### src/rtl/common_pkg.sv
// rtl/common_pkg.sv - shared byte/beat sizing helpers for stream width converters
package common_pkg;

  // Number of out_byts-wide beats needed to carry m valid bytes (ceil(m/out_byts)).
  function automatic int width_down_beats(input int m, input int out_byts);
    return (m + out_byts - 1) / out_byts;
  endfunction

  // Valid bytes in the final beat of an m-byte word; 0 encodes a full beat.
  function automatic int width_down_last_mod(input int m, input int out_byts);
    int rem;
    rem = m - (width_down_beats(m, out_byts) - 1) * out_byts;
    return (rem == out_byts) ? 0 : rem;
  endfunction

endpackage

### src/rtl/if_axi_stream.sv
// rtl/if_axi_stream.sv - packet stream link with sop/eop/mod/err/ctl framing
// Signals:
//   val/rdy  handshake (transfer when both high)
//   sop/eop  first/last beat of a packet
//   mod      valid bytes in an eop beat, 0 meaning all DAT_BYTS bytes
//   err      packet error, meaningful on the eop beat
//   dat/ctl  payload and sideband, byte 0 in dat[7:0]
interface if_axi_stream #(
  parameter int DAT_BYTS = 8,
  parameter int CTL_BYTS = 1
) ();
  localparam int DAT_BITS = DAT_BYTS * 8;
  localparam int CTL_BITS = CTL_BYTS * 8;
  localparam int MOD_BITS = (DAT_BYTS > 1) ? $clog2(DAT_BYTS) : 1;

  logic                val;
  logic                rdy;
  logic                sop;
  logic                eop;
  logic                err;
  logic [DAT_BITS-1:0] dat;
  logic [MOD_BITS-1:0] mod;
  logic [CTL_BITS-1:0] ctl;

  modport sink   (input  val, sop, eop, err, dat, mod, ctl, output rdy);
  modport source (output val, sop, eop, err, dat, mod, ctl, input  rdy);
endinterface

### src/rtl/axi_stream_width_down.sv
// rtl/axi_stream_width_down.sv - splits wide stream words into narrow beats, lowest byte first
// Ports:
//   i_clk    clock
//   i_rst_n  asynchronous active-low reset
//   i_axi    wide input stream  (IN_DAT_BYTS data bytes, CTL_BYTS ctl bytes)
//   o_axi    narrow output stream (OUT_DAT_BYTS data bytes, CTL_BYTS ctl bytes)
module axi_stream_width_down
  import common_pkg::*;
#(
  parameter int IN_DAT_BYTS  = 8,
  parameter int OUT_DAT_BYTS = 2,
  parameter int CTL_BYTS     = 1
) (
  input  logic         i_clk,
  input  logic         i_rst_n,
  if_axi_stream.sink   i_axi,
  if_axi_stream.source o_axi
);

  localparam int R            = IN_DAT_BYTS / OUT_DAT_BYTS;
  localparam int OUT_DAT_BITS = OUT_DAT_BYTS * 8;
  localparam int CTL_BITS     = CTL_BYTS * 8;
  localparam int OUT_MOD_BITS = (OUT_DAT_BYTS > 1) ? $clog2(OUT_DAT_BYTS) : 1;
  localparam int K_BITS       = (R > 1) ? $clog2(R) : 1;

  if ((IN_DAT_BYTS % OUT_DAT_BYTS) != 0 || IN_DAT_BYTS <= OUT_DAT_BYTS) begin : g_bad_cfg
    $fatal(1, "axi_stream_width_down: IN_DAT_BYTS must be a larger integer multiple of OUT_DAT_BYTS");
  end

  typedef enum logic {
    EMPTY,
    SEND
  } state_t;

  state_t                               state_q;
  state_t                               state_d;
  logic [R-1:0][OUT_DAT_BITS-1:0]       word_q;
  logic                                 sop_q;
  logic                                 eop_q;
  logic                                 err_q;
  logic [CTL_BITS-1:0]                  ctl_q;
  logic [K_BITS-1:0]                    k_q;
  logic [K_BITS-1:0]                    last_k_q;
  logic [OUT_MOD_BITS-1:0]              last_mod_q;

  int                                   in_m;
  logic [K_BITS-1:0]                    in_last_k;
  logic [OUT_MOD_BITS-1:0]              in_last_mod;
  logic                                 send;
  logic                                 last_beat;
  logic                                 in_rdy;
  logic                                 accept;
  logic                                 beat_fire;

  assign send      = (state_q == SEND);
  assign last_beat = (k_q == last_k_q);
  assign beat_fire = send && o_axi.rdy;

  // Ready while idle, or when the final beat of the held word leaves this cycle
  // so the next word loads with no bubble. Forced low while reset is asserted.
  assign in_rdy = i_rst_n && (!send || (last_beat && o_axi.rdy));
  assign accept = i_axi.val && in_rdy;

  // Beat count and last-beat mod are resolved once at capture, not per beat.
  always_comb begin
    in_m        = (i_axi.mod == '0) ? IN_DAT_BYTS : int'(i_axi.mod);
    in_last_k   = K_BITS'(R - 1);
    in_last_mod = '0;
    if (i_axi.eop) begin
      in_last_k   = K_BITS'(width_down_beats(in_m, OUT_DAT_BYTS) - 1);
      in_last_mod = OUT_MOD_BITS'(width_down_last_mod(in_m, OUT_DAT_BYTS));
    end
  end

  always_comb begin
    state_d = state_q;
    case (state_q)
      EMPTY:   if (accept) state_d = SEND;
      SEND:    if (beat_fire && last_beat && !accept) state_d = EMPTY;
      default: state_d = EMPTY;
    endcase
  end

  always_ff @(posedge i_clk or negedge i_rst_n) begin
    if (!i_rst_n) begin
      state_q <= EMPTY;
    end else begin
      state_q <= state_d;
    end
  end

  always_ff @(posedge i_clk or negedge i_rst_n) begin
    if (!i_rst_n) begin
      word_q     <= '0;
      sop_q      <= 1'b0;
      eop_q      <= 1'b0;
      err_q      <= 1'b0;
      ctl_q      <= '0;
      k_q        <= '0;
      last_k_q   <= '0;
      last_mod_q <= '0;
    end else if (accept) begin
      word_q     <= i_axi.dat;
      sop_q      <= i_axi.sop;
      eop_q      <= i_axi.eop;
      err_q      <= i_axi.err;
      ctl_q      <= i_axi.ctl;
      k_q        <= '0;
      last_k_q   <= in_last_k;
      last_mod_q <= in_last_mod;
    end else if (beat_fire && !last_beat) begin
      k_q <= k_q + K_BITS'(1);
    end
  end

  // Fields are gated with send so an idle link shows all zeros.
  assign i_axi.rdy = in_rdy;
  assign o_axi.val = send;
  assign o_axi.dat = send ? word_q[k_q] : '0;
  assign o_axi.ctl = send ? ctl_q : '0;
  assign o_axi.sop = send && sop_q && (k_q == '0);
  assign o_axi.eop = send && eop_q && last_beat;
  assign o_axi.err = send && eop_q && last_beat && err_q;
  assign o_axi.mod = (send && eop_q && last_beat) ? last_mod_q : '0;

endmodule

### src/flat_wrapper.sv
// flat-port wrapper written by rule: the top's interface ports become plain ports
module axi_stream_width_down_flat import common_pkg::*;
#(
  parameter int IN_DAT_BYTS  = 8,
  parameter int OUT_DAT_BYTS = 2,
  parameter int CTL_BYTS     = 1
)
  (i_clk, i_rst_n, i_axi_val, i_axi_sop, i_axi_eop, i_axi_err, i_axi_dat, i_axi_mod, i_axi_ctl, i_axi_rdy, o_axi_val, o_axi_sop, o_axi_eop, o_axi_err, o_axi_dat, o_axi_mod, o_axi_ctl, o_axi_rdy);
  if_axi_stream #(.DAT_BYTS((8)), .CTL_BYTS(CTL_BYTS)) i_axi_i ();
  if_axi_stream #(.DAT_BYTS((2)), .CTL_BYTS(CTL_BYTS)) o_axi_i ();
  input  logic i_clk;
  input  logic i_rst_n;
  input wire logic [$bits(i_axi_i.val)-1:0] i_axi_val;
  input wire logic [$bits(i_axi_i.sop)-1:0] i_axi_sop;
  input wire logic [$bits(i_axi_i.eop)-1:0] i_axi_eop;
  input wire logic [$bits(i_axi_i.err)-1:0] i_axi_err;
  input wire logic [$bits(i_axi_i.dat)-1:0] i_axi_dat;
  input wire logic [$bits(i_axi_i.mod)-1:0] i_axi_mod;
  input wire logic [$bits(i_axi_i.ctl)-1:0] i_axi_ctl;
  output wire logic [$bits(i_axi_i.rdy)-1:0] i_axi_rdy;
  output wire logic [$bits(o_axi_i.val)-1:0] o_axi_val;
  output wire logic [$bits(o_axi_i.sop)-1:0] o_axi_sop;
  output wire logic [$bits(o_axi_i.eop)-1:0] o_axi_eop;
  output wire logic [$bits(o_axi_i.err)-1:0] o_axi_err;
  output wire logic [$bits(o_axi_i.dat)-1:0] o_axi_dat;
  output wire logic [$bits(o_axi_i.mod)-1:0] o_axi_mod;
  output wire logic [$bits(o_axi_i.ctl)-1:0] o_axi_ctl;
  input wire logic [$bits(o_axi_i.rdy)-1:0] o_axi_rdy;
  assign i_axi_i.val = i_axi_val;
  assign i_axi_i.sop = i_axi_sop;
  assign i_axi_i.eop = i_axi_eop;
  assign i_axi_i.err = i_axi_err;
  assign i_axi_i.dat = i_axi_dat;
  assign i_axi_i.mod = i_axi_mod;
  assign i_axi_i.ctl = i_axi_ctl;
  assign i_axi_rdy = i_axi_i.rdy;
  assign o_axi_val = o_axi_i.val;
  assign o_axi_sop = o_axi_i.sop;
  assign o_axi_eop = o_axi_i.eop;
  assign o_axi_err = o_axi_i.err;
  assign o_axi_dat = o_axi_i.dat;
  assign o_axi_mod = o_axi_i.mod;
  assign o_axi_ctl = o_axi_i.ctl;
  assign o_axi_i.rdy = o_axi_rdy;
  axi_stream_width_down #(.IN_DAT_BYTS(IN_DAT_BYTS), .OUT_DAT_BYTS(OUT_DAT_BYTS), .CTL_BYTS(CTL_BYTS)) u_core (.i_clk(i_clk), .i_rst_n(i_rst_n), .i_axi(i_axi_i), .o_axi(o_axi_i));
endmodule
### config.mk
export PLATFORM = asap7
export DESIGN_NAME = axi_stream_width_down_flat
export DESIGN_NICKNAME = d
export VERILOG_FILES = /design/src/rtl/common_pkg.sv /design/src/rtl/if_axi_stream.sv /design/src/rtl/axi_stream_width_down.sv /design/src/flat_wrapper.sv
export SDC_FILE = /design/constraint.sdc
export NUM_CORES = 1
export LEC_CHECK = 0
export BUFFER_PORTS_ARGS = -buffer_cell BUFx2_ASAP7_75t_R
export CORE_MARGIN = 1
export CORE_UTILIZATION = 50
export CORNER = WC
export DETAILED_ROUTE_END_ITERATION = 8
export GPL_TIMING_DRIVEN = 0
export MAX_ROUTING_LAYER = M5
export PLACE_DENSITY = 0.76
export SLEW_MARGIN = 25
export SYNTH_ARGS = -nofsm -noshare
export SYNTH_HDL_FRONTEND = slang
export SYNTH_SLANG_ARGS = --single-unit
### constraint.sdc
# times in ps, capacitances in fF
create_clock -name i_clk -period 740 [get_ports i_clk]
set_clock_uncertainty 20 [all_clocks]
set_input_delay 148 -clock i_clk [delete_from_list [all_inputs] [get_ports i_clk]]
set_output_delay 148 -clock i_clk [all_outputs]
set_load 5 [all_outputs]
Word-level counts from Yosys, hierarchy flattened
Cells that the tools add are included.
Widths: inputs -> output; s select.
{ "totals": {"elab_cells": 56, "in_bits": 82, "register_bits": 81} }
{ "classes": {"n_reduce_logical": 19, "add_sub_neg": 6, "n_eq_ne": 2, "magnitude_cmp": 1, "bitwise": 2, "mux": 14} }
{ "op_table": {"columns": ["cell", "count"], "rows": [
  ["$add 32x3->32 const B", 1],
  ["$bmux 16 s2", 1],
  ["$eq 32x3->1 const B", 1],
  ["$mux 16", 2],
  ["$sub 32x2->32 const B", 1],
  ["$sub 5x32->32", 1],
  ["$add 31x1->31", 1],
  ["$sub 31x2->31 const B", 1],
  ["$logic_and 1x1->1", 12],
  ["$mux 8", 1],
  ["$mux 2", 3],
  ["$mux 1", 5],
  ["$mux 4", 1],
  ["$logic_not 1->1", 3],
  ["$logic_not 3->1", 1],
  ["$lt 2x3->1 const B", 1],
  ["$add 2x1->2 const B", 1],
  ["$eq 2x2->1", 1],
  ["$logic_not 2->1", 1],
  ["$pmux 1 s2", 1],
  ["$reduce_bool 2->1", 1],
  ["$and 1x1->1", 1],
  ["$logic_or 1x1->1", 1],
  ["$not 1->1", 1]
]} }

Longest topological paths before layout
Gate-level depths: netlist of run 1.
{ "logic_depth": {"ltp_word": 11, "mapped_depth": 7} }

Least setup slack after synthesis of run 1
Ideal clock, no wire load.
{ "synth_timing": {"kind": "flip-flop to output port", "startpoint": "reg u_core.state_q (netlist: u_core.o_axi.val)", "endpoint": "out o_axi_dat[10]", "setup_slack_ps": 220.5, "stages_incl_launch_ff": 5, "arrival_ps": 351.5, "required_ps": 572.0, "cell_sequence": "DFFASRHQNx1 -> BUFx2 -> INVx1 -> BUFx2 -> OA21x2"} }
{ "synth_via": {"elab_chain_len": 1} }
{ "synth_lines": {"columns": ["element", "line", "text"], "rows": [
  ["start, declared", "axi_stream_width_down.sv:35", "state_t state_q;"],
  ["start signal, assigned", "axi_stream_width_down.sv:88", "state_q <= state_d;"],
  ["$mux 16", "axi_stream_width_down.sv:119", "assign o_axi.dat = send ? word_q[k_q] : '0;"],
  ["end, declared", "flat_wrapper.sv:25", "output wire logic [$bits(o_axi_i.dat)-1:0] o_axi_dat;"]
]} }
No other way between the ends.

Final worst setup path of run 1
{ "layout_timing": {"startpoint": "reg u_core.state_q (netlist: u_core.o_axi.val)", "endpoint": "out o_axi_dat[11]"} }
The elaborated chain is that of the path after synthesis.

==> results of run 1 <==
through the flow:
stage / area (sq um) / total power, uW / utilization, %
after floorplan: 64.2 / 462 / -
after global placement: 74.6 / 524 / 63.0
after detailed placement: 75.3 / 528 / 63.6
after CTS: 77.3 / 599 / 65.3
after global routing: 77.3 / 619 / 65.3
final: 77.3 / 598 / 65.3
sequential cells by signal, summed over array words and instances (netlist names):
signal / cells
u_core.last_k_q: 2
u_core.last_mod_q: 1
u_core.eop_q: 1
u_core.word_q: 64
u_core.sop_q: 1
u_core.k_q: 2
u_core.o_axi.val: 1
u_core.ctl_q: 8
u_core.err_q: 1
layer usage:
layer	track usage (%)	share of wire (%)	vias to the layer above
M1	-	-	1691
M2	24.2	39	2417
M3	18.4	46	316
M4	2.66	10	86
M5	3.93	5.4	0
M6	-	0	0
M7	-	0	-
Yosys cell counts, types with 3 or more instances:
| master | n |
|---|---|
| DFFASRHQNx1 | 81 |
| AO21x1 | 76 |
| NOR2x1 | 52 |
| INVx1 | 39 |
| NAND2x1 | 36 |
| AND2x2 | 35 |
| OA211x2 | 32 |
| BUFx2 | 19 |
| OA21x2 | 17 |
| BUFx6f | 8 |
| AND3x1 | 4 |
| BUFx3 | 3 |
critical path, delay by kind of cell (launching register included):
kind,cells,cell delay [ps]
buf+inv,4,262
flops,1,115
compound gates,1,41
kinds of logic after synthesis:
logic type | synth area share (%)
simple gates | 19.3
other cells | 0.0721
xor+xnor | 1.11
buf+inv | 7.45
compound gates | 21.4
flops | 50.6
area by class of cell:
| class | instances | share of cell area [%] |
|---|---|---|
| Sequential cell | 81 | 39.7 |
| Multi-Input combinational cell | 268 | 32.9 |
| Timing Repair Buffer | 113 | 11.4 |
| Tie cell | 81 | 4.59 |
| Buffer | 30 | 3.64 |
| Tap cell | 80 | 3.02 |
| Clock buffer | 14 | 2.34 |
| Inverter | 39 | 2.21 |
| Clock inverter | 2 | 0.226 |
layout by cell type, fill, tap and decap left out, types with 17 or more instances in the layout:
cell         instances
BUFx2              130
DFFASRHQNx1         81
TIEHIx1             81
AO21x1              76
NOR2x1              52
INVx1               39
NAND2x1             36
AND2x2              35
OA211x2             32
OA21x2              17
power groups by stage:
stage | Combinational, uW | Clock (uW) | Sequential (uW)
2_1_floorplan | 261 | 0 | 201
3_3_place_gp | 319 | 0 | 205
3_5_place_dp | 323 | 0 | 205
4_1_cts | 324 | 72.0 | 203
5_1_grt | 338 | 75.5 | 205
6_report | 324 | 71.5 | 203
final timing paths:
kind | startpoint | end | slack (ps)
worst max-delay path | u_core.o_axi.val$_DFF_PN0_ | o_axi_dat[11] | 58
worst min-delay path | i_rst_n | u_core.word_q[41]$_DFFE_PN0P_ | 34
worst max register to register | u_core.k_q[1]$_DFFE_PN0P_ | u_core.word_q[60]$_DFFE_PN0P_ | 299
worst min register to register | u_core.last_k_q[1]$_DFFE_PN0P_ | u_core.last_k_q[1]$_DFFE_PN0P_ | 75
max in group asynchronous | i_rst_n | u_core.word_q[50]$_DFFE_PN0P_ | 527
min in group i_clk | i_axi_dat[44] | u_core.word_q[44]$_DFFE_PN0P_ | 60
==> results.toml, run 1 <==
[run_status]
outcome = "completed"

[final_layout]
n_antenna_cell = 0
drive_gt1_share_pct = 39.3
multi_input_area_sq_um = 25.4
final-seq-area_sq_um = 30.7
fillers = 680
instances_no_fill = 708
area_growth_pct = 27.3
nNetsFinal = 705

[routing]
drc = 0
drtAntennaViolNets = 0
drt-pass1-iter-count = 3
avgViaCountPerCell = 6.37
wl_m3_um = 609
wl_um = 1340
drt_iter0_markers = 129
routed-via-count = 4510
drt-m2-wl_um = 517
wl_per_cell_um = 1.89
m4_length_um = 136

[timing]
fin_tns_setup_ps = 0
slew-limit-headroom_pct = 60.9
post-route-period-util_pct = 92.2
setup_ws_ps = 57.8
worstMarginPinSlew_ps = 125
hold_slack_ps = 33.6
max_freq_ghz = 1.47
min_period_ps = 682
hold_viol = 0
final_max_slew_viol_count = 0
finalSetupViolations = 0
rsz0062_at_grt = "no"

[grt]
grt_overflow = 0
grt_max_degree = 34
grt_pass1_vias = 4276
grtUsageTotal_pct = 12.9
grt_pass1_wl_um = 2100

[critical_path]
crit_path_top_delay_cell = "DFFASRHQNx1"
cpPeakStageDelay_ps = 115
worstPathArrival_ps = 514
crit_chain = "BUFx2 > INVx1 > BUFx2 > OA21x2 > BUFx2"
cp_common_cell = "BUFx2"
criticalPathCategory = "reg2out"
required_ps = 572
start_kind = "flop"
reg2reg_depth = 7
cp_max_fo = 10
crit_path_end_kind = "primary output"

[run]
drv_cap = 0

[power_and_ir_drop]
pwr-share-clk_pct = 12.0
p_int_uw = 363
swShare_pct = 39.1
p_seq_share_pct = 33.9
p_sw_uw = 234
pwr_density_cell_nw_per_um2 = 7740
power_leakage_uw = 0.751
vdd_drop_max_uv = 3830
pwr-share-comb_pct = 54.2

[floorplan]
initial_core_util_pct = 51.2
coreArea_sq_um = 118
die_w_um = 13.0
die_y_um = 13.0
ios = 112
rows = 40
dieArea_sq_um = 169

[synthesis]
synthArstFlopShare_pct = 100
synth_area_leaders = "DFFASRHQNx1 51%, AO21x1 11%, NOR2x1 7.5%"
ys_seq_area_share_pct = 50.6
synthFlopType = "DFFASRHQNx1"
synth_top_cell_by_area = "DFFASRHQNx1"
synthDistinctLibCells = 25
synth_area_per_cell_sq_um = 0.145
yosys_register_bits = 81
synth_area_sq_um = 60.7
synth_cells = 419
synth_top_cell_area_share_pct = 50.6
ys.warnings.count = 1

[clock_network]
cts_tree = "done"
cts_hold_buf = 0
ctsResizeCount = 0
postCtsSetupBuffers = 0
root_buffer = "BUFx4"
clk_latency_ps = 92
htree_levels = 3
numCtsBuffers = 9
max-clock-path-buffers = 2
clk_pin_slew_ps = 37
cts.sinks = 81

[placement]
gp_congestion = 0.616
dpl.hpwl_um = 1030
portBuffers = 111
pre_cts_ws_ps = 136
place_inst = 692

[hold_path]
hp-class = "in2async"
No activity file was read; power rests on OpenSTA's default activity.
==> run 2: changes to the inputs <==
--- a/config.mk
+++ b/config.mk
@@ -5,14 +5,15 @@
 export SDC_FILE = /design/constraint.sdc
 export NUM_CORES = 1
 export LEC_CHECK = 0
-export BUFFER_PORTS_ARGS = -buffer_cell BUFx2_ASAP7_75t_R
+export ABC_AREA = 1
 export CORE_MARGIN = 1
 export CORE_UTILIZATION = 50
 export CORNER = WC
 export DETAILED_ROUTE_END_ITERATION = 8
+export DONT_BUFFER_PORTS = 1
 export GPL_TIMING_DRIVEN = 0
 export MAX_ROUTING_LAYER = M5
-export PLACE_DENSITY = 0.76
+export PLACE_DENSITY = 0.68
 export SLEW_MARGIN = 25
 export SYNTH_ARGS = -nofsm -noshare
 export SYNTH_HDL_FRONTEND = slang
==> run 2 against run 1 <==
First-iteration DRC count fell by 33%. Register-to-register slack got worse by 10 ps. Synthesized cell count rose by 32%. Critical path type unchanged. Combinational power rose by 14%. Maximum frequency fell by 3.1%. Sequential share of layout area fell by 4.4 points. Sequential cell count did not move.
==> results.toml, run 2 <==
[routing]
m4_length_um = 152
drc = 0
wl_m3_um = 777
wl_um = 1650
avgViaCountPerCell = 6.85
drt-pass1-iter-count = 4
wl_per_cell_um = 2.22
drtAntennaViolNets = 0
drt_iter0_markers = 86
top_layer = "M5"
drt-m2-wl_um = 638
routed-via-count = 5079

[grt]
grt_pass1_wl_um = 2540
grt_overflow = 0
grt_max_degree = 53
grtUsageTotal_pct = 12.7
grt_pass1_vias = 4713

[timing]
min_period_ps = 704
hold_viol = 0
finalSetupViolations = 0
slew-limit-headroom_pct = 47.5
post-route-period-util_pct = 95.2
worstMarginPinSlew_ps = 168
setup_ws_ps = 35.8
max_freq_ghz = 1.42
fin_tns_setup_ps = 0
rsz0062_at_grt = "no"
final_max_slew_viol_count = 0

[critical_path]
required_ps = 572
regToRegEndpoint = "u_core.word_q[11]$_DFFE_PN0P_"
crit_buf_inv = 2
start_kind = "flop"
cp_num_cells = 5
criticalPathCategory = "reg2out"
reg2reg_depth = 7
crit_path_end_kind = "primary output"
crit_chain = "INVx1 > NOR2x1 > BUFx2 > AO22x1 > OA21x2"
cpPeakStageDelay_ps = 132
timing.critical_path.max_delay_family = "buffers and inverters"
crit_path_top_delay_cell = "DFFASRHQNx1"
worstPathArrival_ps = 536
cp_max_fo = 10
worstReg2RegStart = "u_core.k_q[1]$_DFFE_PN0P_"
r2r_slack_ps = 289

[final_layout]
largest_reg_flops = 64
regMostFlops = "u_core.word_q"
largest_registers = "u_core.word_q: 64 flops, u_core.ctl_q: 8 flops"
area_growth_pct = 10.6
nNetsFinal = 727
layout_common_cells = "86 x INVx1, 81 x DFFASRHQNx1, 81 x TIEHIx1, 80 x NAND3x1, 80 x OAI21x1"
final-seq-area_sq_um = 30.7
drive_gt1_share_pct = 19.1
fillers = 837
n_antenna_cell = 0
final_common_cell = "INVx1"
multi_input_area_sq_um = 40.0

[synthesis]
ys_seq_area_share_pct = 39.1
synth_top_cell_by_area = "DFFASRHQNx1"
yosys_register_bits = 81
synthFlopType = "DFFASRHQNx1"
synth_area_sq_um = 78.6
synth_top_cell_area_share_pct = 39.1
synth_cells = 551
synth_area_per_cell_sq_um = 0.143
synth_area_leaders = "DFFASRHQNx1 39%, NAND3x1 16%, OAI21x1 12%"
synthDistinctLibCells = 24
ys_top_cells_by_count = "86 x INVx1, 81 x DFFASRHQNx1, 80 x NAND3x1, 80 x OAI21x1, 79 x NAND2x1"
synthArstFlopShare_pct = 100
yosysMostFrequentCell = "INVx1"
ys.warnings.count = 1

[placement]
pre_cts_ws_ps = 145
portBuffers = 0
gp_congestion = 0.628
dpl.hpwl_um = 1230

[clock_network]
max-clock-path-buffers = 2
htree_levels = 3
clk_pin_slew_ps = 36
cts.sinks = 81
numCtsBuffers = 9
clk_latency_ps = 91
cts_tree = "done"
postCtsSetupBuffers = 0
root_buffer = "BUFx4"

[floorplan]
die_y_um = 14.5
initial_core_util_pct = 50.7
dieArea_sq_um = 211
coreArea_sq_um = 155
rows = 46
ios = 112
die_w_um = 14.5

[hold_path]
hp-class = "in2async"

[power_and_ir_drop]
pwr_density_cell_nw_per_um2 = 7230
power_leakage_uw = 0.667
vdd_drop_max_uv = 1740

[run]
drv_cap = 0

[run_status]
outcome = "completed"
==> run 2: cell types whose count changed in the layout (fill, tap and decap cells not counted), moves of 4 or more <==
cell,delta
AND2x2,-30
AO21x1,-76
AO22x1,+17
BUFx2,-104
BUFx3,+14
BUFx6f,-6
BUFx8,+4
INVx1,+47
NAND2x1,+43
NAND3x1,+79
NOR2x1,-36
OA211x2,-32
OA21x2,+31
OAI21x1,+79
==> run 2: per-layer routing <==
metal | global-route usage, % | vias to the layer above
M3 | 18.7 | 304
M4 | 2.40 | 72
M5 | 3.68 | 0
M6 | - | 0
M1 | - | 1874
M7 | - | -
M2 | 23.3 | 2829
==> run 2: how the worst max path moves through the flow <==
stage	start	endpoint	slack, ps
6_report	u_core.k_q[1]$_DFFE_PN0P_	o_axi_dat[5]	36
5_1_grt	u_core.k_q[1]$_DFFE_PN0P_	o_axi_dat[5]	14
4_1_cts	u_core.k_q[1]$_DFFE_PN0P_	o_axi_dat[5]	37
3_5_place_dp	u_core.k_q[1]$_DFFE_PN0P_	o_axi_dat[13]	145
3_3_place_gp	u_core.k_q[1]$_DFFE_PN0P_	o_axi_dat[5]	148
2_1_floorplan	u_core.k_q[1]$_DFFE_PN0P_	o_axi_dat[10]	206
==> run 2: area by class of cell <==
cell class / instances / area share (%)
well taps: 92 / 3.09
flip-flops and latches: 81 / 35.3
clock buffers: 15 / 2.06
plain buffers: 44 / 4.61
repair buffers: 3 / 0.369
tie cells: 81 / 4.07
multi-input cells: 338 / 46.0
inverters: 87 / 4.41
clock inverters: 1 / 0.0838
==> run 2: cells by family (layout without fill, tap and decap cells) <==
kind of cell / count (synthesis) / in the layout / share of synthesized area (%)
flops: 81 / 81 / 39.1
compound gates: 146 / 146 / 21.1
xor+xnor: 6 / 6 / 1.26
simple gates: 186 / 186 / 28.5
buf+inv: 131 / 150 / 9.98
other cells: 1 / 81 / 0.0557
==> run 2: worst reg2reg max path, delay by kind of cell (launching register included) <==
| family | cells | stage delay (ps) |
|---|---|---|
| and+or+nand+nor | 2 | 65 |
| xor gates and xnor gates | 1 | 72 |
| AOI/OAI and AO/OA | 2 | 45 |
| DFF | 1 | 132 |
| buffers and inverters | 2 | 90 |
==> run 2: metrics by stage <==
step	instances	power [uW]	instance area, sq um	hold WS [ps]	util [%]
finish	742	629	87.0	31.6	56.1
global route	742	654	87.0	25.5	56.1
CTS	742	632	87.0	30.7	56.1
detailed placement	723	563	84.8	75.6	54.7
global placement	723	558	84.8	75.2	54.7
floorplan	631	521	82.1	72.6	-
==> run 2: power by group <==
group          switching, uW  leakage [uW]  internal (uW)
Sequential              19.2         0.188            172
Clock                   33.0        0.0319           34.6
Combinational            233         0.447            136
==> run 2: repair_timing <==
action / CTS / global route
endpoints found under the setup margin: 0 / 0
hold buffers: 3 / 0
hold endpoints to repair: 52 / 0
==> run 3: changes to the inputs <==
--- a/config.mk
+++ b/config.mk
@@ -14,6 +14,7 @@
 export GPL_TIMING_DRIVEN = 0
 export MAX_ROUTING_LAYER = M5
 export PLACE_DENSITY = 0.68
+export RECOVER_POWER = 100
 export SLEW_MARGIN = 25
 export SYNTH_ARGS = -nofsm -noshare
 export SYNTH_HDL_FRONTEND = slang
==> run 3 against run 2 <==
The run now ends with max-slew violations unresolved. Non-clock buffer count unchanged. Setup slack better by 1.9 ps. Sequential cell count unchanged. Critical path type unchanged.
==> results.toml, run 3 (same netlist as run 2, synthesis figures left out) <==
[timing]
fin_tns_setup_ps = 0
hold_viol = 0
slew-limit-headroom_pct = -13.6
max_freq_ghz = 1.42
post-route-period-util_pct = 94.9
min_period_ps = 702
rsz0062_at_grt = "no"
final_max_slew_viol_count = 53
worstMarginPinSlew_ps = 364
finalSetupViolations = 0

[final_layout]
layout_common_cells = "87 x INVx1, 81 x NAND3x1, 81 x DFFASRHQNx1, 81 x TIEHIx1, 80 x OAI21x1"
instances_no_fill = 742
final_common_cell = "INVx1"
nNetsFinal = 727
multi_input_area_sq_um = 39.9
area_growth_pct = 9.81
regMostFlops = "u_core.word_q"
largest_registers = "u_core.word_q: 64 flops, u_core.ctl_q: 8 flops"
fin_area_sq_um = 86.3
drive_gt1_share_pct = 18.8
fillers = 846
utilization_pct = 55.7
largest_reg_flops = 64
final-seq-area_sq_um = 30.7
n_antenna_cell = 0

[floorplan]
dieArea_sq_um = 211
initial_core_util_pct = 50.7
die_w_um = 14.5
die_y_um = 14.5
rows = 46
ios = 112
coreArea_sq_um = 155

[routing]
drc = 0
wl_per_cell_um = 2.22
wl_m3_um = 774
routed-via-count = 5093
avgViaCountPerCell = 6.86
wl_um = 1650
drt-pass1-iter-count = 4
m4_length_um = 156
drt-m2-wl_um = 639
drt_iter0_markers = 100
drtAntennaViolNets = 0

[power_and_ir_drop]
vdd_drop_max_uv = 1680
pwr_density_cell_nw_per_um2 = 7220
power_leakage_uw = 0.650

[critical_path]
cp_max_fo = 10
worstPathArrival_ps = 534
crit_path_end_kind = "primary output"
criticalPathCategory = "reg2out"
start_kind = "flop"
required_ps = 572

[run]
drv_cap = 0

[grt]
grt_max_degree = 53
grt_pass1_vias = 4713
grtUsageTotal_pct = 12.7
grt_pass1_wl_um = 2540
grt_overflow = 0

[clock_network]
max-clock-path-buffers = 2
htree_levels = 3
numCtsBuffers = 9
clk_pin_slew_ps = 36
cts_tree = "done"
cts.sinks = 81
clk_latency_ps = 91
root_buffer = "BUFx4"
postCtsSetupBuffers = 0

[placement]
dpl.hpwl_um = 1230
place_area_sq_um = 84.8
place_inst = 723
gp_congestion = 0.628
portBuffers = 0

[hold_path]
hp-class = "in2async"

[run_status]
failed_checks = "max-slew violations"
outcome = "finished with violations"
==> run 3: worst paths after layout <==
check	from	to	slack (ps)	depth (start not counted)
worst min register to register	u_core.word_q[55]$_DFFE_PN0P_	u_core.word_q[55]$_DFFE_PN0P_	75	3
max in group asynchronous	i_rst_n	u_core.word_q[37]$_DFFE_PN0P_	512	1
worst max-delay path	u_core.k_q[1]$_DFFE_PN0P_	o_axi_dat[5]	38	5
worst min-delay path	i_rst_n	u_core.word_q[42]$_DFFE_PN0P_	33	1
min in group i_clk	i_axi_dat[22]	u_core.word_q[22]$_DFFE_PN0P_	36	2
worst max register to register	u_core.o_axi.val$_DFF_PN0_	u_core.word_q[11]$_DFFE_PN0P_	166	8
==> run 3: critical path, stage by stage (launching register included) <==
cell,delay (ps)
DFFASRHQNx1,132
INVx1,77
NOR2x1,68
BUFx2,63
AO22x1,47
OA21x2,53
==> run 3: layout make-up <==
class | instances | area share (%)
multi-input cells | 338 | 46.2
well taps | 92 | 3.11
tie cells | 81 | 4.11
plain buffers | 44 | 4.19
repair buffers | 3 | 0.253
clock buffers | 15 | 2.08
inverters | 87 | 4.41
flip-flops and latches | 81 | 35.6
clock inverters | 1 | 0.0845
==> run 3: layer usage <==
metal	track usage (%)	part of all wire, %	vias to the layer above
M7	-	0	-
M6	-	0	0
M5	3.68	4.8	0
M4	2.40	9.5	72
M3	18.7	47	331
M2	23.3	39	2815
M1	-	-	1875
==> run 3: per-stage QoR <==
stage               setup WS [ps]  power (uW)  hold slack [ps]
finish                       37.7         623             32.6
global route                 14.3         648             25.5
CTS                          37.0         632             30.7
detailed placement            145         563             75.6
global placement              148         558             75.2
floorplan                     206         521             72.6
==> run 3: power by group <==
| group | leakage (uW) | internal (uW) | switching, uW |
|---|---|---|---|
| Sequential | 0.188 | 173 | 19.2 |
| Clock | 0.0319 | 34.6 | 33.1 |
| Combinational | 0.430 | 131 | 232 |
| Total | 0.650 | 338 | 284 |
==> run 3: repair_timing <==
action,CTS,global route
hold endpoints to repair,52,0
setup endpoints to repair,0,0
hold buffers,3,0
